Note: the PDK is modified. The flow below ran on ASAP7 with modified .lib files, in which the cells' delays, pin capacitances and power were randomly rescaled. The results are therefore not those of the original ASAP7. The other PDK files (.lef, .gds, wire RC) are unchanged.

`src/rtl/spi_xfer_arbiter.sv`:
```
// Round-robin arbiter sharing one SPI controller and its TX/RX FIFOs between requesters.
// A grant covers a whole transaction: chip-select config, TX/RX byte streaming, idle wait.
module spi_xfer_arbiter #(
  parameter int unsigned NUM_REQ = 2,
  parameter int unsigned LEN_W   = 4
) (
  input  logic                       clk,
  input  logic                       rst_n,
  input  logic [NUM_REQ-1:0]         req_i,
  input  logic [NUM_REQ*LEN_W-1:0]   req_len_i,
  input  logic [NUM_REQ*2-1:0]       req_cs_i,
  output logic [NUM_REQ-1:0]         gnt_o,
  output logic [NUM_REQ-1:0]         done_o,
  input  logic [NUM_REQ-1:0]         tx_valid_i,
  output logic [NUM_REQ-1:0]         tx_ready_o,
  input  logic [NUM_REQ*8-1:0]       tx_data_i,
  output logic [NUM_REQ-1:0]         rx_valid_o,
  input  logic [NUM_REQ-1:0]         rx_ready_i,
  output logic [7:0]                 rx_data_o,
  output logic                       tx_fifo_wr_o,
  output logic [7:0]                 tx_fifo_wdata_o,
  input  logic                       tx_fifo_full_i,
  output logic                       rx_fifo_rd_o,
  input  logic [7:0]                 rx_fifo_rdata_i,
  input  logic                       rx_fifo_empty_i,
  input  logic                       spi_busy_i,
  output logic                       cfg_we_o,
  output logic [1:0]                 cfg_cs_id_o,
  output logic [1:0]                 cfg_cs_mode_o
);

  localparam int unsigned PTR_W = (NUM_REQ > 1) ? $clog2(NUM_REQ) : 1;
  localparam int unsigned CNT_W = LEN_W + 1;

  typedef enum logic [2:0] {StIdle, StCfg, StXfer, StFlush, StDone} state_e;

  state_e             r_state, w_state_d;
  logic [PTR_W-1:0]   r_ptr, w_ptr_d;
  logic [PTR_W-1:0]   r_gnt, w_gnt_d;
  logic [LEN_W-1:0]   r_len, w_len_d;
  logic [1:0]         r_cs, w_cs_d;
  logic               r_cfg_arm, w_cfg_arm_d;
  logic [CNT_W-1:0]   r_tx_cnt, w_tx_cnt_d;
  logic [CNT_W-1:0]   r_rx_cnt, w_rx_cnt_d;

  logic               w_req_found;
  logic [PTR_W-1:0]   w_req_idx;
  logic [LEN_W-1:0]   w_req_len;
  logic [1:0]         w_req_cs;
  logic [NUM_REQ-1:0] w_gnt_oh;
  logic               w_tx_valid;
  logic [7:0]         w_tx_data;
  logic               w_rx_ready;
  logic [CNT_W-1:0]   w_len_ext;
  logic               w_tx_ok;
  logic               w_rx_ok;

  assign w_len_ext = {1'b0, r_len};

  // First requester at or after r_ptr, searching upward with wrap-around.
  always_comb begin
    logic [PTR_W:0] sum;
    w_req_found = 1'b0;
    w_req_idx   = '0;
    sum         = '0;
    for (int unsigned i = 0; i < NUM_REQ; i++) begin
      sum = {1'b0, r_ptr} + (PTR_W+1)'(i);
      if (sum >= (PTR_W+1)'(NUM_REQ)) sum = sum - (PTR_W+1)'(NUM_REQ);
      if (!w_req_found && req_i[sum[PTR_W-1:0]]) begin
        w_req_found = 1'b1;
        w_req_idx   = sum[PTR_W-1:0];
      end
    end
  end

  always_comb begin
    w_req_len  = '0;
    w_req_cs   = '0;
    w_tx_valid = 1'b0;
    w_tx_data  = '0;
    w_rx_ready = 1'b0;
    w_gnt_oh   = '0;
    for (int unsigned i = 0; i < NUM_REQ; i++) begin
      if (PTR_W'(i) == w_req_idx) begin
        w_req_len = req_len_i[i*LEN_W +: LEN_W];
        w_req_cs  = req_cs_i[i*2 +: 2];
      end
      if (PTR_W'(i) == r_gnt) begin
        w_tx_valid  = tx_valid_i[i];
        w_tx_data   = tx_data_i[i*8 +: 8];
        w_rx_ready  = rx_ready_i[i];
        w_gnt_oh[i] = (r_state != StIdle);
      end
    end
  end

  assign w_tx_ok = (r_state == StXfer) && !tx_fifo_full_i && (r_tx_cnt <= w_len_ext);
  assign w_rx_ok = (r_state == StXfer) && !rx_fifo_empty_i && (r_rx_cnt <= w_len_ext);

  always_comb begin
    gnt_o           = w_gnt_oh;
    done_o          = (r_state == StDone) ? w_gnt_oh : '0;
    tx_ready_o      = {NUM_REQ{w_tx_ok}} & w_gnt_oh;
    rx_valid_o      = {NUM_REQ{w_rx_ok}} & w_gnt_oh;
    tx_fifo_wr_o    = w_tx_ok && w_tx_valid;
    tx_fifo_wdata_o = (r_state == StXfer) ? w_tx_data : 8'h00;
    rx_fifo_rd_o    = w_rx_ok && w_rx_ready;
    rx_data_o       = (r_state == StXfer) ? rx_fifo_rdata_i : 8'h00;
    // r_cfg_arm keeps the config strobe at least one cycle behind the grant.
    cfg_we_o        = (r_state == StCfg) && r_cfg_arm && !spi_busy_i;
    cfg_cs_id_o     = r_cs;
    cfg_cs_mode_o   = (r_len != '0) ? 2'b10 : 2'b00;
  end

  always_comb begin
    w_state_d   = r_state;
    w_ptr_d     = r_ptr;
    w_gnt_d     = r_gnt;
    w_len_d     = r_len;
    w_cs_d      = r_cs;
    w_cfg_arm_d = r_cfg_arm;
    w_tx_cnt_d  = r_tx_cnt;
    w_rx_cnt_d  = r_rx_cnt;
    case (r_state)
      StIdle: begin
        if (w_req_found) begin
          w_gnt_d     = w_req_idx;
          w_len_d     = w_req_len;
          w_cs_d      = w_req_cs;
          w_cfg_arm_d = 1'b0;
          w_state_d   = StCfg;
        end
      end
      StCfg: begin
        w_tx_cnt_d  = '0;
        w_rx_cnt_d  = '0;
        w_cfg_arm_d = 1'b1;
        if (cfg_we_o) w_state_d = StXfer;
      end
      StXfer: begin
        if (tx_fifo_wr_o) w_tx_cnt_d = r_tx_cnt + 1'b1;
        if (rx_fifo_rd_o) begin
          w_rx_cnt_d = r_rx_cnt + 1'b1;
          if (r_rx_cnt == w_len_ext) w_state_d = StFlush;
        end
      end
      StFlush: begin
        if (!spi_busy_i) w_state_d = StDone;
      end
      StDone: begin
        w_ptr_d   = (r_gnt == PTR_W'(NUM_REQ - 1)) ? '0 : r_gnt + 1'b1;
        w_state_d = StIdle;
      end
      default: w_state_d = StIdle;
    endcase
  end

  always_ff @(posedge clk or negedge rst_n) begin
    if (!rst_n) begin
      r_state   <= StIdle;
      r_ptr     <= '0;
      r_gnt     <= '0;
      r_len     <= '0;
      r_cs      <= '0;
      r_cfg_arm <= 1'b0;
      r_tx_cnt  <= '0;
      r_rx_cnt  <= '0;
    end else begin
      r_state   <= w_state_d;
      r_ptr     <= w_ptr_d;
      r_gnt     <= w_gnt_d;
      r_len     <= w_len_d;
      r_cs      <= w_cs_d;
      r_cfg_arm <= w_cfg_arm_d;
      r_tx_cnt  <= w_tx_cnt_d;
      r_rx_cnt  <= w_rx_cnt_d;
    end
  end

endmodule
```
`config.mk`:
```
export PLATFORM = asap7
export DESIGN_NAME = spi_xfer_arbiter
export DESIGN_NICKNAME = d
export VERILOG_FILES = /design/src/rtl/spi_xfer_arbiter.sv
export SDC_FILE = /design/constraint.sdc
export NUM_CORES = 1
export LEC_CHECK = 0
export ABC_AREA = 1
export BC_NLDM_LIB_FILES = /design/modified/asap7sc7p5t_AO_RVT_FF_nldm_211120.lib /design/modified/asap7sc7p5t_INVBUF_RVT_FF_nldm_220122.lib /design/modified/asap7sc7p5t_OA_RVT_FF_nldm_211120.lib /design/modified/asap7sc7p5t_SIMPLE_RVT_FF_nldm_211120.lib /design/modified/asap7sc7p5t_SEQ_RVT_FF_nldm_220123.lib
export BUFFER_PORTS_ARGS = -buffer_cell BUFx4_ASAP7_75t_R
export CORE_MARGIN = 2
export CORE_UTILIZATION = 52
export CORNER = BC
export CTS_BUF_LIST = BUFx4_ASAP7_75t_R BUFx8_ASAP7_75t_R
export DETAILED_ROUTE_END_ITERATION = 8
export PLACE_DENSITY = 0.82
export SETUP_SLACK_MARGIN = 10.0
export SLEW_MARGIN = 30
export SYNTH_ARGS = -nofsm -noshare
export SYNTH_HDL_FRONTEND = slang
export SYNTH_SLANG_ARGS = --single-unit
```
`constraint.sdc`:
```
# times in ps, capacitances in fF
create_clock -name clk -period 215 [get_ports clk]
set_input_delay 0 -clock clk [delete_from_list [all_inputs] [get_ports clk]]
set_output_delay 0 -clock clk [all_outputs]
set_load 0.5 [all_outputs]
```
`asap7_excerpts/config.mk`:
```
# From asap7/config.mk (excerpt)
# The design's config.mk overrides what is set with ?=.
export DONT_USE_CELLS          = *x1p*_ASAP7* *xp*_ASAP7*
export DONT_USE_CELLS          += SDF* ICG*
export IO_PLACER_H             ?= M4
export IO_PLACER_V             ?= M5
export MIN_ROUTING_LAYER       ?= M2
export MIN_CLK_ROUTING_LAYER   ?= M4
export MAX_ROUTING_LAYER       ?= M7
```
`asap7_excerpts/tech.lef`:
```
# From asap7/lef/asap7_tech_1x_201209.lef (excerpt)
LAYER M1
  TYPE ROUTING ;
  DIRECTION VERTICAL ;
  PITCH 0.036 ;
  WIDTH 0.018 ;
END M1
LAYER M2
  TYPE ROUTING ;
  DIRECTION HORIZONTAL ;
  WIDTH 0.018 ;
  PITCH 0.045 0.036 ;
END M2
LAYER M3
  TYPE ROUTING ;
  DIRECTION VERTICAL ;
  PITCH 0.036 ;
  WIDTH 0.018 ;
END M3
LAYER M4
  TYPE ROUTING ;
  DIRECTION HORIZONTAL ;
  PITCH 0.048 ;
  WIDTH 0.024 ;
END M4
LAYER M5
  TYPE ROUTING ;
  DIRECTION VERTICAL ;
  PITCH 0.048 ;
  WIDTH 0.024 ;
END M5
LAYER M6
  TYPE ROUTING ;
  DIRECTION HORIZONTAL ;
  PITCH 0.064 ;
  WIDTH 0.032 ;
END M6
LAYER M7
  TYPE ROUTING ;
  DIRECTION VERTICAL ;
  PITCH 0.064 ;
  WIDTH 0.032 ;
  TYPE ROUTING ;
  DIRECTION VERTICAL ;
END M7
# From asap7/lef/asap7sc7p5t_28_R_1x_220121a.lef (excerpt)
SITE asap7sc7p5t
  CLASS CORE ;
  SIZE 0.054 BY 0.270 ;
END asap7sc7p5t
```
`asap7_excerpts/setRC.tcl`:
```
# From asap7/setRC.tcl (excerpt)
# Resistance in kohm and capacitance in fF, per um of wire. Final timing uses extracted values instead.
set_layer_rc -layer M2 -resistance 4.62311E-02 -capacitance 1.84542E-01
set_layer_rc -layer M3 -resistance 3.63251E-02 -capacitance 1.53955E-01
set_layer_rc -layer M4 -resistance 2.03083E-02 -capacitance 1.89434E-01
set_layer_rc -layer M5 -resistance 1.93005E-02 -capacitance 1.71593E-01
set_layer_rc -layer M6 -resistance 1.18619E-02 -capacitance 1.76146E-01
set_layer_rc -layer M7 -resistance 1.25311E-02 -capacitance 1.47030E-01
set_wire_rc -signal -resistance 3.23151E-02 -capacitance 1.73323E-01
set_wire_rc -clock -resistance 5.13971E-02 -capacitance 1.44549E-01
```
`asap7_excerpts/modified/cells.lib`:
```
/* Modified .lib (not the original ASAP7 values) */
/* An excerpt, not the whole library; the values are the modified ones that the flow read. Cells:
   for some kinds of gate, the type with the most instances after synthesis (run 1). Some cells of
   the worst setup path after synthesis (run 1) are included. Some of that path's arcs have their
   delay table, with only the index points near the path's slews and loads. Where several tables fit
   an arc's edges, the slowest sets its delay; tables that set no delay on this path are left out.
   The other tables are samples, cut to their first index points. Units and nominal conditions, the
   same in each file, are given once. Everything else is left out. */
/* /design/modified/asap7sc7p5t_AO_RVT_FF_nldm_211120.lib (modified) */
library (asap7sc7p5t_AO_RVT_FF_nldm_211120) {
  delay_model : table_lookup;
  capacitive_load_unit (1,ff);
  leakage_power_unit : "1pW";
  time_unit : "1ps";
  voltage_unit : "1V";
  nom_voltage : 0.77;
  lu_table_template (delay_template_7x7_x1) {
    variable_1 : input_net_transition;
    variable_2 : total_output_net_capacitance;
  }
  cell (AO21x1_ASAP7_75t_R) {
    area : 0.08748;
    leakage_power () {
      value : 136.965;
    }
    pin (Y) {
      direction : output;
      function : "(A1 * A2) + (B)";
      timing () {
        related_pin : "A1";
        timing_sense : positive_unate;
        timing_type : combinational;
        cell_rise (delay_template_7x7_x1) {
          index_1 ("5, 10, 20");
          index_2 ("0.72, 1.44");
          values ( \
            "10.5827, 12.535", \
            "11.3363, 13.2917", \
            "12.5839, 14.5751" \
          );
        }
      }
    }
    pin (A1) {
      direction : input;
      capacitance : 0.930012;
    }
    pin (A2) {
      direction : input;
      capacitance : 0.951259;
    }
    pin (B) {
      direction : input;
      capacitance : 0.951694;
    }
  }
}
/* /design/modified/asap7sc7p5t_INVBUF_RVT_FF_nldm_220122.lib (modified) */
library (asap7sc7p5t_INVBUF_RVT_FF_nldm_211120) {
  lu_table_template (delay_template_7x7_x1) {
    variable_1 : input_net_transition;
    variable_2 : total_output_net_capacitance;
  }
  cell (BUFx2_ASAP7_75t_R) {
    area : 0.0729;
    leakage_power () {
      value : 166.999;
    }
    pin (Y) {
      direction : output;
      function : "A";
      timing () {
        related_pin : "A";
        timing_sense : positive_unate;
        timing_type : combinational;
        cell_rise (delay_template_7x7_x1) {
          index_1 ("5, 10");
          index_2 ("1.44, 2.88, 5.76");
          values ( \
            "7.95646, 9.3904, 11.9331", \
            "8.9125, 10.3428, 12.887" \
          );
        }
      }
    }
    pin (A) {
      direction : input;
      capacitance : 0.652057;
    }
  }
  cell (INVx1_ASAP7_75t_R) {
    area : 0.04374;
    leakage_power () {
      value : 92.63;
    }
    pin (Y) {
      direction : output;
      function : "!A";
    }
    pin (A) {
      direction : input;
      capacitance : 0.827296;
    }
  }
  cell (INVx2_ASAP7_75t_R) {
    area : 0.05832;
    pin (Y) {
      direction : output;
      function : "!A";
      timing () {
        related_pin : "A";
        timing_sense : negative_unate;
        timing_type : combinational;
        cell_rise (delay_template_7x7_x1) {
          index_1 ("20, 40");
          index_2 ("5.76, 11.52");
          values ( \
            "10.1369, 15.0201", \
            "13.5425, 19.4198" \
          );
        }
      }
    }
    pin (A) {
      direction : input;
      capacitance : 1.59774;
    }
  }
}
/* /design/modified/asap7sc7p5t_OA_RVT_FF_nldm_211120.lib (modified) */
library (asap7sc7p5t_OA_RVT_FF_nldm_211120) {
  lu_table_template (delay_template_7x7_x1) {
    variable_1 : input_net_transition;
    variable_2 : total_output_net_capacitance;
  }
  cell (OAI21x1_ASAP7_75t_R) {
    area : 0.11664;
    leakage_power () {
      value : 117.215;
    }
    pin (Y) {
      direction : output;
      function : "(!A1 * !A2) + (!B)";
      timing () {
        related_pin : "B";
        timing_sense : negative_unate;
        timing_type : combinational;
        when : "(!A1 * A2)";
        cell_fall (delay_template_7x7_x1) {
          index_1 ("10, 20, 40");
          index_2 ("1.44, 2.88, 5.76, 11.52");
          values ( \
            "6.08871, 7.99351, 11.8065, 19.2888", \
            "7.63028, 9.90171, 13.7717, 21.2238", \
            "9.6241, 12.5821, 17.4325, 25.2383" \
          );
        }
      }
    }
    pin (A1) {
      direction : input;
      capacitance : 1.87121;
    }
    pin (A2) {
      direction : input;
      capacitance : 1.62917;
    }
    pin (B) {
      direction : input;
      capacitance : 2.08212;
    }
  }
}
/* /design/modified/asap7sc7p5t_SIMPLE_RVT_FF_nldm_211120.lib (modified) */
library (asap7sc7p5t_SIMPLE_RVT_FF_nldm_250407) {
  lu_table_template (delay_template_7x7) {
    variable_1 : input_net_transition;
    variable_2 : total_output_net_capacitance;
  }
  power_lut_template (power_template_7x7) {
    variable_1 : input_transition_time;
    variable_2 : total_output_net_capacitance;
  }
  cell (AND2x2_ASAP7_75t_R) {
    area : 0.08748;
    cell_leakage_power : 254.977;
    leakage_power () {
      value : 254.977;
    }
    pin (Y) {
      direction : output;
      function : "(A * B)";
      internal_power () {
        related_pin : "B";
        rise_power (power_template_7x7) {
          index_1 ("5, 10");
          index_2 ("1.44, 2.88, 5.76");
          values ( \
            "0.358034, 0.36999, 0.381498", \
            "0.35262, 0.363071, 0.375743" \
          );
        }
      }
    }
    pin (A) {
      direction : input;
      capacitance : 0.593803;
    }
    pin (B) {
      direction : input;
      capacitance : 0.605862;
    }
  }
  cell (AND3x1_ASAP7_75t_R) {
    area : 0.08748;
    pin (Y) {
      direction : output;
      function : "(A * B * C)";
      timing () {
        related_pin : "A";
        timing_sense : positive_unate;
        timing_type : combinational;
        cell_rise (delay_template_7x7) {
          index_1 ("5, 10");
          index_2 ("1.44, 2.88");
          values ( \
            "17.1492, 21.2431", \
            "18.3119, 22.3994" \
          );
        }
      }
    }
    pin (A) {
      direction : input;
      capacitance : 0.685988;
    }
    pin (B) {
      direction : input;
      capacitance : 0.643069;
    }
    pin (C) {
      direction : input;
      capacitance : 0.677688;
    }
  }
  cell (NAND2x1_ASAP7_75t_R) {
    area : 0.08748;
    cell_leakage_power : 186.938;
    leakage_power () {
      value : 186.938;
    }
    pin (Y) {
      direction : output;
      function : "(!A) + (!B)";
      timing () {
        related_pin : "B";
        timing_sense : negative_unate;
        timing_type : combinational;
        cell_fall (delay_template_7x7) {
          index_1 ("40, 80");
          index_2 ("1.44, 2.88");
          values ( \
            "12.2779, 17.3905", \
            "14.7092, 21.5665" \
          );
        }
      }
      internal_power () {
        related_pin : "B";
        rise_power (power_template_7x7) {
          index_1 ("5, 10, 20");
          index_2 ("0.72, 1.44");
          values ( \
            "0.238273, 0.260509", \
            "0.217319, 0.236611", \
            "0.209911, 0.221452" \
          );
        }
      }
    }
    pin (A) {
      direction : input;
      capacitance : 1.19767;
    }
    pin (B) {
      direction : input;
      capacitance : 1.19941;
    }
  }
  cell (NOR2x1_ASAP7_75t_R) {
    area : 0.08748;
    cell_leakage_power : 91.7458;
    leakage_power () {
      value : 91.7458;
    }
    pin (Y) {
      direction : output;
      function : "(!A * !B)";
      timing () {
        related_pin : "A";
        timing_sense : negative_unate;
        timing_type : combinational;
        cell_rise (delay_template_7x7) {
          index_1 ("5, 10, 20");
          index_2 ("0.72, 1.44, 2.88");
          values ( \
            "6.79579, 8.68784, 12.3885", \
            "8.01646, 9.9689, 13.688", \
            "9.58907, 11.9169, 16.0495" \
          );
        }
      }
    }
    pin (A) {
      direction : input;
      capacitance : 1.27464;
    }
    pin (B) {
      direction : input;
      capacitance : 1.2919;
    }
  }
  cell (OR4x1_ASAP7_75t_R) {
    area : 0.10206;
    cell_leakage_power : 118.142;
    leakage_power () {
      value : 118.142;
    }
    pin (Y) {
      direction : output;
      function : "(A) + (B) + (C) + (D)";
      timing () {
        related_pin : "A";
        timing_sense : positive_unate;
        timing_type : combinational;
        cell_rise (delay_template_7x7) {
          index_1 ("5, 10");
          index_2 ("0.72, 1.44, 2.88");
          values ( \
            "6.44422, 7.77478, 10.2701", \
            "7.36499, 8.69715, 11.1998" \
          );
        }
      }
    }
    pin (A) {
      direction : input;
      capacitance : 0.834301;
    }
    pin (B) {
      direction : input;
      capacitance : 0.779329;
    }
    pin (C) {
      direction : input;
      capacitance : 0.777664;
    }
    pin (D) {
      direction : input;
      capacitance : 0.800663;
    }
  }
  cell (TIEHIx1_ASAP7_75t_R) {
    area : 0.04374;
    cell_leakage_power : 1.77293;
    leakage_power () {
      value : 1.77293;
    }
    pin (H) {
      direction : output;
      function : "1";
    }
  }
  cell (XNOR2x2_ASAP7_75t_R) {
    area : 0.16038;
    cell_leakage_power : 262.421;
    leakage_power () {
      value : 262.421;
    }
    pin (Y) {
      direction : output;
      function : "(A * B) + (!A * !B)";
      timing () {
        related_pin : "A";
        timing_sense : non_unate;
        timing_type : combinational;
        cell_rise (delay_template_7x7) {
          index_1 ("5, 10, 20");
          index_2 ("1.44, 2.88");
          values ( \
            "16.1735, 17.9421", \
            "17.0747, 18.8475", \
            "18.6521, 20.4226" \
          );
        }
      }
    }
    pin (A) {
      direction : input;
      capacitance : 1.36362;
    }
    pin (B) {
      direction : input;
      capacitance : 1.27807;
    }
  }
}
/* /design/modified/asap7sc7p5t_SEQ_RVT_FF_nldm_220123.lib (modified) */
library (asap7sc7p5t_SEQ_RVT_FF_nldm_220123) {
  lu_table_template (delay_template_7x7) {
    variable_1 : input_net_transition;
    variable_2 : total_output_net_capacitance;
  }
  power_lut_template (passive_power_template_7x1) {
    variable_1 : input_transition_time;
  }
  cell (DFFASRHQNx1_ASAP7_75t_R) {
    area : 0.37908;
    leakage_power () {
      value : 331.768;
    }
    pin (QN) {
      direction : output;
      function : "IQN";
      timing () {
        related_pin : "CLK";
        timing_sense : non_unate;
        timing_type : rising_edge;
        cell_fall (delay_template_7x7) {
          index_1 ("5, 10, 20");
          index_2 ("2.88, 5.76, 11.52");
          values ( \
            "43.0161, 51.8787, 66.1716", \
            "44.4309, 53.2909, 67.5833", \
            "47.0112, 55.8716, 70.1615" \
          );
        }
      }
    }
    pin (CLK) {
      direction : input;
      capacitance : 0.518247;
      internal_power () {
        when : "(!D * !RESETN * !SETN * !QN)";
        rise_power (passive_power_template_7x1) {
          index_1 ("5, 10");
          values ( \
            "0.244185, 0.240652" \
          );
        }
      }
    }
    pin (D) {
      direction : input;
      capacitance : 0.642132;
    }
    pin (RESETN) {
      direction : input;
      capacitance : 0.826996;
    }
    pin (SETN) {
      direction : input;
      capacitance : 1.19939;
    }
    ff (IQN,IQNN) {
      clear : "!SETN";
      clocked_on : "CLK";
      next_state : "!D";
      preset : "!RESETN";
    }
  }
}
```
# results with the modified .lib
# --- After elaboration in Yosys (flattened, before gate mapping) ---
# Cells that the tools add are included.
totals:
  register_bits: 22
  word_cells: 90
  out_inout_bits: 31
classes:
  reduce_logical: 23
  eq_ne: 11
  mux: 34
  bitwise_logic: 2
  n_lt_le_gt_ge: 6
  add_sub_neg: 6
op_table:
  columns: ["operator", "count"]
  rows:
  - ["two-way mux 8 bit", 3]
  - ["case mux 5 bit (2 select lines)", 2]
  - ["two-way mux 1 bit", 16]
  - ["two-way mux 3 bit", 5]
  - ["case mux 3 bit (4 select lines)", 1]
  - ["adder 5 x 1 -> 5 bit, second input constant", 2]
  - ["<= comparator 5 x 4 -> 1 bit", 2]
  - ["two-way mux 5 bit", 2]
  - ["inequality test 2 bit, second input constant", 5]
  - ["logical AND 1 bit", 9]
  - ["AND reduction 2 bit", 4]
  - ["== test 3 x 2 -> 1 bit, second input constant", 2]
  - ["two-way mux 2 bit", 3]
  - ["== test 5 x 4 -> 1 bit", 1]
  - ["AND reduction 5 bit", 1]
  - ["AND 2 bit", 2]
  - ["zero test 1 bit", 4]
  - ["< comparator 1 x 2 -> 1 bit, second input constant", 2]
  - ["two-way mux 4 bit", 1]
  - ["nonzero test 2 bit", 2]
  - ["nonzero test 4 bit", 1]
  - ["== test 3 x 1 -> 1 bit, second input constant", 1]
  - ["== test 3 bit, second input constant", 1]
  - ["zero test 3 bit", 1]
  - ["other kinds (8)", 9]

# --- Logic depth before layout (Yosys ltp) ---
# Gate-level depths: netlist (run 1).
depth:
  depth_word: 10
  depth_mapped: 9
  mapped_depth_nobuf: 8

# --- Worst setup path after synthesis (run 1) ---
# Ideal clock, no wire load.
synth_path:
  path_kind: "flip-flop to flip-flop"
  startpoint: "register r_state[1]"
  endpoint: "register r_tx_cnt[3]"
  n_path_buf: 0
  setup_time_ps: 13.8
  synth_period_minus_slack_ps: 179.9
  t_arrival_ps: 166.1
  path_stages_with_launch: 9
  setup_slack_ps: 35.1
  required_ps: 201.2
  cell_sequence: "DFFASRHQNx1 INVx2 NAND2x2 INVx3 AND3x1 OAI21x1 OAI21x1 NAND2x1 OAI21x1"
synth_via:
  elab_chain_len: 6
  elab_cells_between_ends: 9
  classes_between: "eq/ne: 3; mux: 1; reduce/logical: 5"
synth_lines:
  columns: ["element", "line", "text"]
  rows:
  - ["start: declaration", "37", "state_e r_state, w_state_d;"]
  - ["start signal: assignment", "160", "r_state <= StIdle;"]
  - ["start signal: assignment", "169", "r_state <= w_state_d;"]
  - ["== test 3 x 2 -> 1 bit", "97, 124", null]
  - ["logical AND 1 bit (2 in series)", "97", "assign w_tx_ok = (r_state == StXfer) && !tx_fifo_full_i && (r_tx_cnt <= w_len_ext);"]
  - ["logical AND 1 bit", "105", "tx_fifo_wr_o = w_tx_ok && w_tx_valid;"]
  - ["inequality test 2 bit (no line)", null, null]
  - ["AND reduction 2 bit (no line)", null, null]
  - ["end signal: assignment", "175", "r_tx_cnt <= w_tx_cnt_d;"]
  - ["end: declaration", "43", "logic [CNT_W-1:0] r_tx_cnt, w_tx_cnt_d;"]
# Several ways; a longest one is shown, not always the timed one.
# A chain may end at the register's enable or synchronous reset.

# --- Worst setup path in the final report (run 1) ---
layout_path:
  startpoint: "register r_state[2]"
  endpoint: "register r_tx_cnt[1]"
# Same word-level chain as after synthesis.

# --- Use of the excerpt's cells after synthesis (run 1) ---
synth_cell_usage:
  columns: ["cell", "count", "area_um2"]
  rows:
  - ["INVx1", 40, 1.750]
  - ["NAND2x1", 25, 2.187]
  - ["DFFASRHQNx1", 22, 8.340]
  - ["AND2x2", 21, 1.837]
  - ["AO21x1", 19, 1.662]
  - ["OAI21x1", 14, 1.633]
  - ["NOR2x1", 14, 1.225]
  - ["BUFx2", 9, 0.656]
  - ["XNOR2x2", 6, 0.962]
  - ["OR4x1", 5, 0.510]
  - ["AND3x1", 5, 0.437]
  - ["INVx2", 2, 0.117]
  - ["TIEHIx1", 1, 0.044]
  - ["other types (16)", 51, 5.934]
  - ["all cells", 234, 27.294]

# --- Worst setup path after synthesis (run 1), arc by arc ---
# Ideal clock, no wire load.
synth_path_start:
  path_kind: "flip-flop to flip-flop"
  launch_clock_arrival_ps: 0.0
synth_arcs:
  columns: ["cell", "arc", "edge_in_out", "input_transition_ps", "fanout", "output_load_fF", "arc_delay_ps"]
  rows:
  - ["DFFASRHQNx1", "CLK to QN", "rise to fall", 0.0, 6, 6.24, 51.7]
  - ["INVx2", "A to Y", "fall to rise", 39.3, 5, 5.96, 13.6]
  - ["NAND2x2", "A to Y", "rise to fall", 17.0, 7, 9.93, 16.8]
  - ["INVx3", "A to Y", "fall to rise", 26.0, 4, 4.02, 7.7]
  - ["AND3x1", "A to Y", "rise to rise", 9.3, 1, 2.08, 20.0]
  - ["OAI21x1", "B to Y", "rise to fall", 15.9, 3, 3.75, 10.3]
  - ["OAI21x1", "A2 to Y", "fall to rise", 14.5, 9, 12.50, 26.0]
  - ["NAND2x1", "B to Y", "rise to fall", 50.0, 1, 2.08, 15.4]
  - ["OAI21x1", "B to Y", "fall to rise", 20.8, 1, 0.64, 4.8]
synth_capture:
  t_arrival_ps: 166.1
  required_ps: 201.2
  setup_slack_ps: 35.1

# results with the modified .lib
==> results by group, run 1 <==
Outcome
  • Status: completed

Detailed routing
  • TritonRoute pass-1 iters: 4
  • DR vias/cell: 6.06
  • Routed Antenna Nets: 0
  • WL final: 733 µm
  • Routed wire length per instance: 1.82 µm
  • # DRC: 0
  • DRT iter0 DRCs: 52
  • Vias: 2437

Min path
  • WHS Path Cells: 3
  • Min-delay src: req_i[0]
  • Type of the tightest min-delay check: in -> reg

Run
  • Max Cap Violations: 0

Synth
  • Top FF cell, synth: DFFASRHQNx1
  • Synthesized cell area: 27.3 µm²
  • Ys async rst share: 1.00
  • Synth warnings: 1
  • Post-synthesis register bit count: 22
  • Mapped Cells: 234
  • Post-Syn Area per Cell: 0.117 µm²
  • Sequential share of the synthesized area: 0.306
  • Unique masters post-synth: 29

Clock tree
  • CTS Hold Bufs: 11
  • H-tree depth: 1
  • Sink Count: 22
  • CTS Buf Count: 3
  • Post-CTS resize count: 0
  • CTS tree: done
  • Clock Path Buffers: 2
  • Clock transition time at the flip-flop clock pins of the worst setup and hold paths: 11 ps
  • # Post-CTS Setup Buffers: 0
  • Root Buffer: BUFx4
  • Clock latency on the worst-skew pair: 25 ps

STA
  • Post-route setup TNS: 0 ps
  • Final worst clock skew: 1.77 ps
  • Setup violations, final: 0
  • F_max: 5.34 GHz
  • Final hold violations: 0
  • Period Utilization, post-route: 0.870
  • Worst Tran Pin Value: 68.8 ps
  • RSZ-0062 raised after global routing: false
  • Period minus WS final: 187 ps
  • Max-slew violations: 0
  • Hold WS: 1.27 ps
  • Slew margin rel.: 0.785

Die
  • Io pins: 78
  • Die ar.: 126 µm²
  • Initial core utilization: 0.541
  • Die Y: 11.2 µm
  • Core area: 50.4 µm²
  • Row count: 26
  • Die W: 11.2 µm

Critical path
  • Crit path max fanout: 9
  • CP Data Required Time: 228 ps
  • Crit path launch type: flop
  • Worst Setup Path Type: reg -> reg
  • Critical Path End Type: flop
  • Setup crit start: r_state[2]
  • Reg2Reg Depth: 8
  • CP arrival: 200 ps
  • R2R Path Start: r_state[2]

Final layout
  • Commonest non-fill, non-tap cell in the layout: BUFx4
  • Util after Layout: 0.776
  • # nets final: 398
  • Finished Layout Cells: 402
  • Fillcell total: 289
  • Multi-input gate area: 16.1 µm²
  • Diodes inserted: 0
  • Most frequent cells in the layout: BUFx4 (79), INVx1 (40), NAND2x1 (25)
  • Share of layout cells above drive strength 1: 0.489
  • Sequential cell area: 8.34 µm²
  • Area Growth Syn to Fin: 43.4%

Power
  • PwrDens: 29200 nW/µm²
  • Peak VDD IR: 0.00669 V
  • Pleak: 45.6 nW

Placement
  • Detail Placement HPWL: 593 µm
  • PortBufs: 76
  • Dpl cells: 379
  • Routability cong.: 0.521

GRT
  • Gr usage total: 0.0685
  • Vias in the first global route: 2218
  • Congestion Overflow GR: 0
  • First-pass GRT wire length: 1110 µm
  • Largest net degree at the start of global routing: 23
==> stage by stage <==
step	instance area, µm²	setup slack [ps]	power [mW]
final	39.1	27.9	1.14
after global routing	39.1	21.1	1.19
after CTS	38.5	26.1	1.14
after detailed placement	37.3	27.0	1.04
after global placement	37.3	30.4	1.03
after floorplan	28.2	35.1	0.841
==> cell usage after synthesis (5+ instances only) <==
cell type / count / area, µm²
OR4x1: 5 / 0.510
XNOR2x2: 6 / 0.962
OA211x2: 8 / 0.933
INVx1: 40 / 1.75
DFFASRHQNx1: 22 / 8.34
AND2x2: 21 / 1.84
BUFx2: 9 / 0.656
NOR2x1: 14 / 1.22
NAND2x1: 25 / 2.19
OA22x2: 9 / 1.31
OAI21x1: 14 / 1.63
OA21x2: 9 / 0.919
AND3x1: 5 / 0.437
AO21x1: 19 / 1.66
==> registers in the layout, summed over array words and instances, names as in the netlist <==
signal       cells
r_gnt            1
r_cfg_arm        1
r_tx_cnt         5
r_len            4
r_rx_cnt         5
cfg_cs_id_o      2
r_state          3
r_ptr            1
==> kinds of logic (layout without fill, tap and decap cells) <==
kind of cell / count (synthesis) / after routing / share of synthesized area
other: 2 / 23 / 0.00321
buffers and inverters: 54 / 149 / 0.101
AOI/OAI and AO/OA: 66 / 66 / 0.269
xor gates and xnor gates: 9 / 9 / 0.0529
and+or+nand+nor: 81 / 81 / 0.268
DFF: 22 / 22 / 0.306
==> worst max-delay path, cell delays in order, from the launching register on <==
cell and delay [ps]:
DFFASRHQNx1 52, AND2x4 18, NAND2x2 15, INVx3 6
AND3x1 19, OAI21x1 11, OAI21x1 27, NAND2x1 17
OAI21x1 5
==> layout make-up <==
| cell class | instances | area share |
|---|---|---|
| Multi-Input combinational cell | 156 | 0.411 |
| Timing Repair Buffer | 102 | 0.249 |
| Tap cell | 52 | 0.0387 |
| Tie cell | 23 | 0.0257 |
| Sequential cell | 22 | 0.213 |
| Clock buffer | 4 | 0.0123 |
| Inverter | 43 | 0.0496 |
==> worst paths after layout <==
kind,to,slack [ps]
min in group asynchronous,r_rx_cnt[3],7
min,r_len[2],1
max,r_tx_cnt[1],28
min reg2reg,r_rx_cnt[4],40
max in group asynchronous,cfg_cs_id_o[0],196
max reg2reg,r_tx_cnt[1],28
==> report_power, final <==
group	total (mW)	internal, mW	switching (mW)
registers	0.224	0.157	0.0671
clock network	0.0918	0.0410	0.0508
logic	0.828	0.308	0.520
total	1.14	0.505	0.638
==> per-layer routing <==
| layer | wire [µm] | up-vias | GRT usage |
|---|---|---|---|
| M1 | - | 964 | - |
| M2 | 307 | 1289 | 0.172 |
| M3 | 304 | 169 | 0.119 |
| M4 | 106 | 15 | 0.0305 |
| M5 | 15 | 0 | 0.0139 |
| M6 | 0 | 0 | 0 |
| M7 | 0 | - | 0 |
Note: power is estimated with default switching activity, not from simulation.
==> run 2, diff against run 1 <==
Settings changed: GPL_TIMING_DRIVEN from default to 0.
# results with the modified .lib
==> run 2 against run 1 <==
- global-route usage down 0.20 points
- clock-buffer cell count stayed put
- utilization is 0.58 points higher
- setup slack worse by 8.6 ps
- non-clock buffer count is 5 higher
- cell count up 1.2%
- die area unchanged
- critical path type is now reg -> out
- flip-flop and latch count unchanged
- clock skew rose by 0.80 ps
- power rose by 0.44%
==> results by group, run 2 (same netlist as run 1, synthesis figures left out) <==
Clock tree
  • Post-CTS resize count: 0 (unchanged)
  • Sink Count: 22 (unchanged)
  • Root Buffer: BUFx4
  • CTS Buf Count: 3 (unchanged)
  • Clock latency on the worst-skew pair: 26 ps (about the same)
  • H-tree depth: 1 (unchanged)
  • Clock Path Buffers: 2 (unchanged)
  • CTS tree: done
  • Clock transition time at the flip-flop clock pins of the worst setup and hold paths: 12 ps (about the same)
  • # Post-CTS Setup Buffers: 0 (unchanged)

STA
  • Worst Tran Pin Value: 59.0 ps (-9.82 ps)
  • Max-slew violations: 0 (unchanged)
  • Hold WS: 1.33 ps (+0.0573 ps)
  • Setup violations, final: 0 (unchanged)
  • Period Utilization, post-route: 0.910 (+0.0400)
  • Final worst clock skew: 2.57 ps (+0.798 ps)
  • F_max: 5.11 GHz (-4.4%)
  • Period minus WS final: 196 ps (+8.60 ps)
  • Slew margin rel.: 0.816 (+0.0307)
  • Post-route setup slack: 19.3 ps (-8.60 ps)
  • Post-route setup TNS: 0 ps (unchanged)
  • Final hold violations: 0 (unchanged)
  • RSZ-0062 raised after global routing: false

Detailed routing
  • DRT iter0 DRCs: 46 (-12%)
  • DR vias/cell: 5.80 (-4.3%)
  • Routed wire length per instance: 1.76 µm (-3.4%)
  • Vias: 2361 (-3.1%)
  • Routed Antenna Nets: 0 (unchanged)
  • TritonRoute pass-1 iters: 2 (-2)
  • # DRC: 0 (unchanged)
  • WL final: 717 µm (-2.2%)

GRT
  • Congestion Overflow GR: 0 (unchanged)
  • First-pass GRT wire length: 1090 µm (-2.5%)
  • Largest net degree at the start of global routing: 23 (unchanged)
  • Gr usage total: 0.0665 (-0.00195)
  • Vias in the first global route: 2172 (-2.1%)

Outcome
  • Status: completed

Critical path
  • Slowest CP cell: DFFASRHQNx1
  • CP Data Required Time: 215 ps (-13 ps)
  • Critical path's largest stage delay: 53 ps (about the same)
  • Crit path cell chain: AND2x4 -> NAND2x2 -> INVx3 -> BUFx2 -> BUFx2 -> AND2x2 -> BUFx4
  • Crit-path leading delay family: simple AND/OR/NAND/NOR gates
  • Critical path buffers and inverters: 4 (+3)
  • Most used cell, CP: BUFx2
  • CP arrival: 196 ps (-4 ps)
  • Crit path launch type: flop
  • Critical Path End Type: output pin
  • Worst Setup Path Type: reg -> out
  • Crit path max fanout: 10 (+1)

Power
  • Peak VDD IR: 0.00849 V (+27%)
  • PwrDens: 29100 nW/µm² (-0.30%)
  • Pleak: 45.9 nW (+0.71%)

Die
  • Die W: 11.2 µm (unchanged)
  • Row count: 26 (unchanged)
  • Io pins: 78 (unchanged)
  • Core area: 50.4 µm² (unchanged)
  • Die ar.: 126 µm² (unchanged)
  • Initial core utilization: 0.541 (unchanged)
  • Die Y: 11.2 µm (unchanged)

Final layout
  • Largest regs: r_rx_cnt (5), r_tx_cnt (5), r_len (4)
  • Share of layout cells above drive strength 1: 0.496 (+0.00720)
  • Finished Layout Cells: 407 (+1.2%)
  • Post-route design area: 39.4 µm² (+0.75%)
  • Area Growth Syn to Fin: 44.4%
  • Diodes inserted: 0 (unchanged)
  • # nets final: 403 (+1.3%)
  • Commonest non-fill, non-tap cell in the layout: BUFx4
  • Most frequent cells in the layout: BUFx4 (79), INVx1 (40), BUFx2 (29)

Placement
  • Post-DP Area: 37.5 µm² (+0.59%)
  • Dpl ws: 20.4 ps (-6.53 ps)
  • Detail Placement HPWL: 582 µm (-1.8%)
  • PortBufs: 76 (unchanged)
  • Routability cong.: 0.535 (+2.7%)
  • Dpl cells: 383 (+1.1%)

Run
  • Max Cap Violations: 0 (unchanged)

Min path
  • Type of the tightest min-delay check: in -> reg
## run 2: changes by cell type in the layout (fill, tap and decap cells not counted)
cell,before,now
BUFx3,7,2
BUFx2,19,29
## run 2: tightest hold or removal path, delay by kind of cell
kind	cells	cell delay [ps]
compound gates	2	25
buf+inv	1	10
## run 2: layer usage
layer  track usage  vias up  routed length, µm
M4          0.0285       14                 87
M2           0.167     1223                317
M1               -      974                  -
M5          0.0142        0                 15
M7               0        -                  0
M6               0        0                  0
M3           0.116      150                296
## run 2: stage by stage
| step | util | power (mW) |
|---|---|---|
| floorplan | - | 0.841 |
| global placement | 0.743 | 1.03 |
| detailed placement | 0.743 | 1.04 |
| CTS | 0.769 | 1.14 |
| global route | 0.782 | 1.20 |
| finish | 0.782 | 1.15 |
## run 2: final timing paths
kind / end / cells past startpoint / slack, ps / from
setup / recovery: tx_fifo_wdata_o[6] / 7 / 19 / r_state[2]
hold / removal: r_len[2] / 3 / 1 / req_i[0]
setup reg to reg: r_tx_cnt[1] / 8 / 19 / r_state[1]
hold reg to reg: cfg_cs_id_o[0] / 2 / 40 / cfg_cs_id_o[0]
max in group asynchronous: r_state[2] / 5 / 194 / rst_n
min in group asynchronous: r_rx_cnt[1] / 5 / 4 / rst_n
## run 2: where the power goes
group          total, mW  internal, mW  leakage, nW  switching, mW
clock network     0.0914        0.0410        0.731         0.0504
registers          0.218         0.157         4.25         0.0611
logic              0.839         0.311         40.9          0.528
total               1.15         0.509         45.9          0.639
## run 2: cell type report
| type | count | area [µm²] |
|---|---|---|
| Timing Repair Buffer | 96 | 9.21 |
| Tie cell | 23 | 1.01 |
| Multi-Input combinational cell | 156 | 16.1 |
| Sequential cell | 22 | 8.34 |
| Inverter | 43 | 1.94 |
| Tap cell | 52 | 1.52 |
| Buffer | 11 | 0.831 |
| Clock buffer | 4 | 0.481 |
| Fill cell | 272 | 11.0 |
## run 2: what timing repair did
action                                  CTS  global route
hold buffers                             11             9
endpoints found under the hold margin    29             6
endpoints found under the setup margin    0             0
==> run 3, diff against run 2 <==
Settings changed: BUFFER_PORTS_ARGS -buffer_cell BUFx4_ASAP7_75t_R to default, CORE_UTILIZATION 52 to 50, DONT_BUFFER_PORTS from default to 1, PLACE_DENSITY 0.82 to 0.67.
# results with the modified .lib
==> run 3 against run 2 <==
- clock power grew 2%
- critical path depth grew 1
- sequential power is essentially flat
- final area shrank 16%
- sequential share of layout area grew 4.0 points
- register-to-register slack lost 3 ps
- global-route usage shrank 0.67 points
- highest routed layer unchanged
==> results by group, run 3 (same netlist as run 1, synthesis figures left out) <==
Final layout
  • Fillcell total: 303 (+11%)
  • # nets final: 348 (-14%)
  • Commonest non-fill, non-tap cell in the layout: BUFx2
  • Diodes inserted: 0 (unchanged)
  • Post-route design area: 33.2 µm² (-16%)
  • Largest regs: r_rx_cnt (5), r_tx_cnt (5), r_len (4)
  • Most frequent cells in the layout: BUFx2 (50), INVx1 (40), NAND2x1 (25)
  • Area Growth Syn to Fin: 21.6%
  • Share of layout cells above drive strength 1: 0.403 (-0.0924)
  • Finished Layout Cells: 352 (-14%)

STA
  • Slew margin rel.: 0.810 (-0.00592)
  • Period Utilization, post-route: 0.925 (+0.0146)
  • Max-slew violations: 0 (unchanged)
  • Hold WS: 2.05 ps (+0.716 ps)
  • Post-route setup TNS: 0 ps (unchanged)
  • Post-route setup slack: 16.1 ps (-3.14 ps)
  • Period minus WS final: 199 ps (+3.14 ps)
  • RSZ-0062 raised after global routing: false
  • F_max: 5.03 GHz (-1.6%)
  • Setup violations, final: 0 (unchanged)
  • Worst Tran Pin Value: 60.9 ps (+1.89 ps)
  • Final worst clock skew: 1.76 ps (-0.810 ps)
  • Final hold violations: 0 (unchanged)

GRT
  • Congestion Overflow GR: 0 (unchanged)
  • First-pass GRT wire length: 993 µm (-8.6%)
  • Gr usage total: 0.0598 (-0.00672)
  • Vias in the first global route: 1900 (-13%)
  • Largest net degree at the start of global routing: 23 (unchanged)

Die
  • Die W: 11.4 µm (+1.3%)
  • Initial core utilization: 0.533 (-0.00802)
  • Die ar.: 130 µm² (+2.6%)
  • Die Y: 11.4 µm (+1.3%)
  • Io pins: 78 (unchanged)
  • Core area: 51.2 µm² (+1.5%)
  • Row count: 26 (unchanged)

Clock tree
  • Root Buffer: BUFx4
  • CTS tree: done
  • Clock transition time at the flip-flop clock pins of the worst setup and hold paths: 13 ps (about the same)
  • H-tree depth: 1 (unchanged)
  • Clock Path Buffers: 2 (unchanged)
  • CTS Buf Count: 3 (unchanged)
  • Clock latency on the worst-skew pair: 25 ps (about the same)
  • Sink Count: 22 (unchanged)
  • # Post-CTS Setup Buffers: 0 (unchanged)

Outcome
  • Status: completed

Detailed routing
  • WL final: 653 µm (-8.9%)
  • DRT iter0 DRCs: 28 (-39%)
  • # DRC: 0 (unchanged)
  • Routed wire length per instance: 1.86 µm (+5.3%)
  • TritonRoute pass-1 iters: 4 (+2)
  • Routed Antenna Nets: 0 (unchanged)
  • M4 routed WL: 105 µm (+21%)
  • M3 WL: 261 µm (-12%)
  • Vias: 2152 (-8.9%)
  • WL M2: 254 µm (-20%)
  • DR vias/cell: 6.11 (+5.4%)

Power
  • Net Sw Frac: 0.582 (+0.0256)
  • Internal power: 0.453 mW (-11%)
  • Pleak: 36.3 nW (-21%)
  • Clk pwr share: 0.086 (+0.006)
  • Register share of total power: 0.202 (+0.012)
  • Comb power frac: 0.712 (-0.019)
  • Peak VDD IR: 0.00740 V (-13%)
  • NetSw: 0.631 mW (-1.3%)
  • PwrDens: 32700 nW/µm² (+12%)

Critical path
  • CP arrival: 211 ps (+15 ps)
  • Worst Setup Path Type: reg -> reg
  • Worst reg2reg setup slack: 16 ps (-3 ps)
  • Crit-path leading delay family: flip-flops
  • Crit path cell chain: INVx2 -> NAND2x2 -> INVx3 -> AND3x1 -> OAI21x1 -> OAI21x1 -> NAND2x1 -> OAI21x1
  • Slowest CP cell: DFFASRHQNx1
  • Crit path max fanout: 9 (-1)
  • Crit path launch type: flop
  • Critical Path End Type: flop
  • CP Data Required Time: 227 ps (+12 ps)
  • Critical path's largest stage delay: 57 ps (+4 ps)
  • Critical path buffers and inverters: 2 (-2)
  • Most used cell, CP: OAI21x1

Placement
  • PortBufs: 0 (-100%)
  • Dpl cells: 307 (-20%)
  • Routability cong.: 0.527 (-1.5%)
  • Dpl ws: 18.0 ps (-2.47 ps)
  • Detail Placement HPWL: 521 µm (-10%)
  • Post-DP Area: 29.7 µm² (-21%)

Run
  • Max Cap Violations: 0 (unchanged)

Min path
  • Type of the tightest min-delay check: in -> async
-- run 3: layout make-up --
class	count	area, µm²	share of cell area
Multi-Input combinational cell	156	16.1	0.485
Tie cell	23	1.01	0.0303
Timing Repair Buffer	41	2.99	0.0900
Buffer	11	0.831	0.0250
Inverter	43	1.94	0.0584
Clock buffer	4	0.481	0.0145
Sequential cell	22	8.34	0.251
Tap cell	52	1.52	0.0457
-- run 3: final timing paths --
kind,startpoint,end,cells past startpoint
max in group asynchronous,rst_n,r_gnt,5
worst min register to register,r_rx_cnt[4],r_rx_cnt[4],1
worst max-delay path,r_state[1],r_tx_cnt[2],8
min in group clk,rx_fifo_empty_i,r_rx_cnt[4],6
worst min-delay path,rst_n,r_rx_cnt[1],5
worst max register to register,r_state[1],r_tx_cnt[2],8
-- run 3: what timing repair did --
action                                  in CTS  in global routing
gates resized for setup                      0                  0
hold buffers                                40                  1
endpoints found under the setup margin       0                  0
hold endpoints to repair                    30                  1
-- run 3: layer usage --
layer | vias up | global-route usage | part of all wire
M1 | 864 | - | -
M2 | 1131 | 0.135 | 0.39
M3 | 129 | 0.104 | 0.40
M4 | 28 | 0.0365 | 0.16
M5 | 0 | 0.0183 | 0.047
M6 | 0 | 0 | 0
M7 | - | 0 | 0
-- run 3: worst reg2reg max path: cells and delay by family, from the launching register on --
kind | cells | stage delay (ps)
simple gates | 3 | 60
flops | 1 | 57
compound gates | 3 | 43
buf+inv | 2 | 26
-- run 3: metrics by stage --
step | utilization | total power [mW]
after floorplan | - | 0.841
after global placement | 0.581 | 0.908
after detailed placement | 0.581 | 0.912
after CTS | 0.647 | 1.09
after global routing | 0.649 | 1.13
final | 0.649 | 1.08
-- run 3: power by group through the flow --
stage	Combinational [mW]	Clock [mW]	Sequential, mW
4_1_cts	0.773	0.0932	0.219
5_1_grt	0.814	0.0986	0.222
6_report	0.772	0.0929	0.219
2_1_floorplan	0.628	0	0.213
3_3_place_gp	0.689	0	0.220
3_5_place_dp	0.691	0	0.221
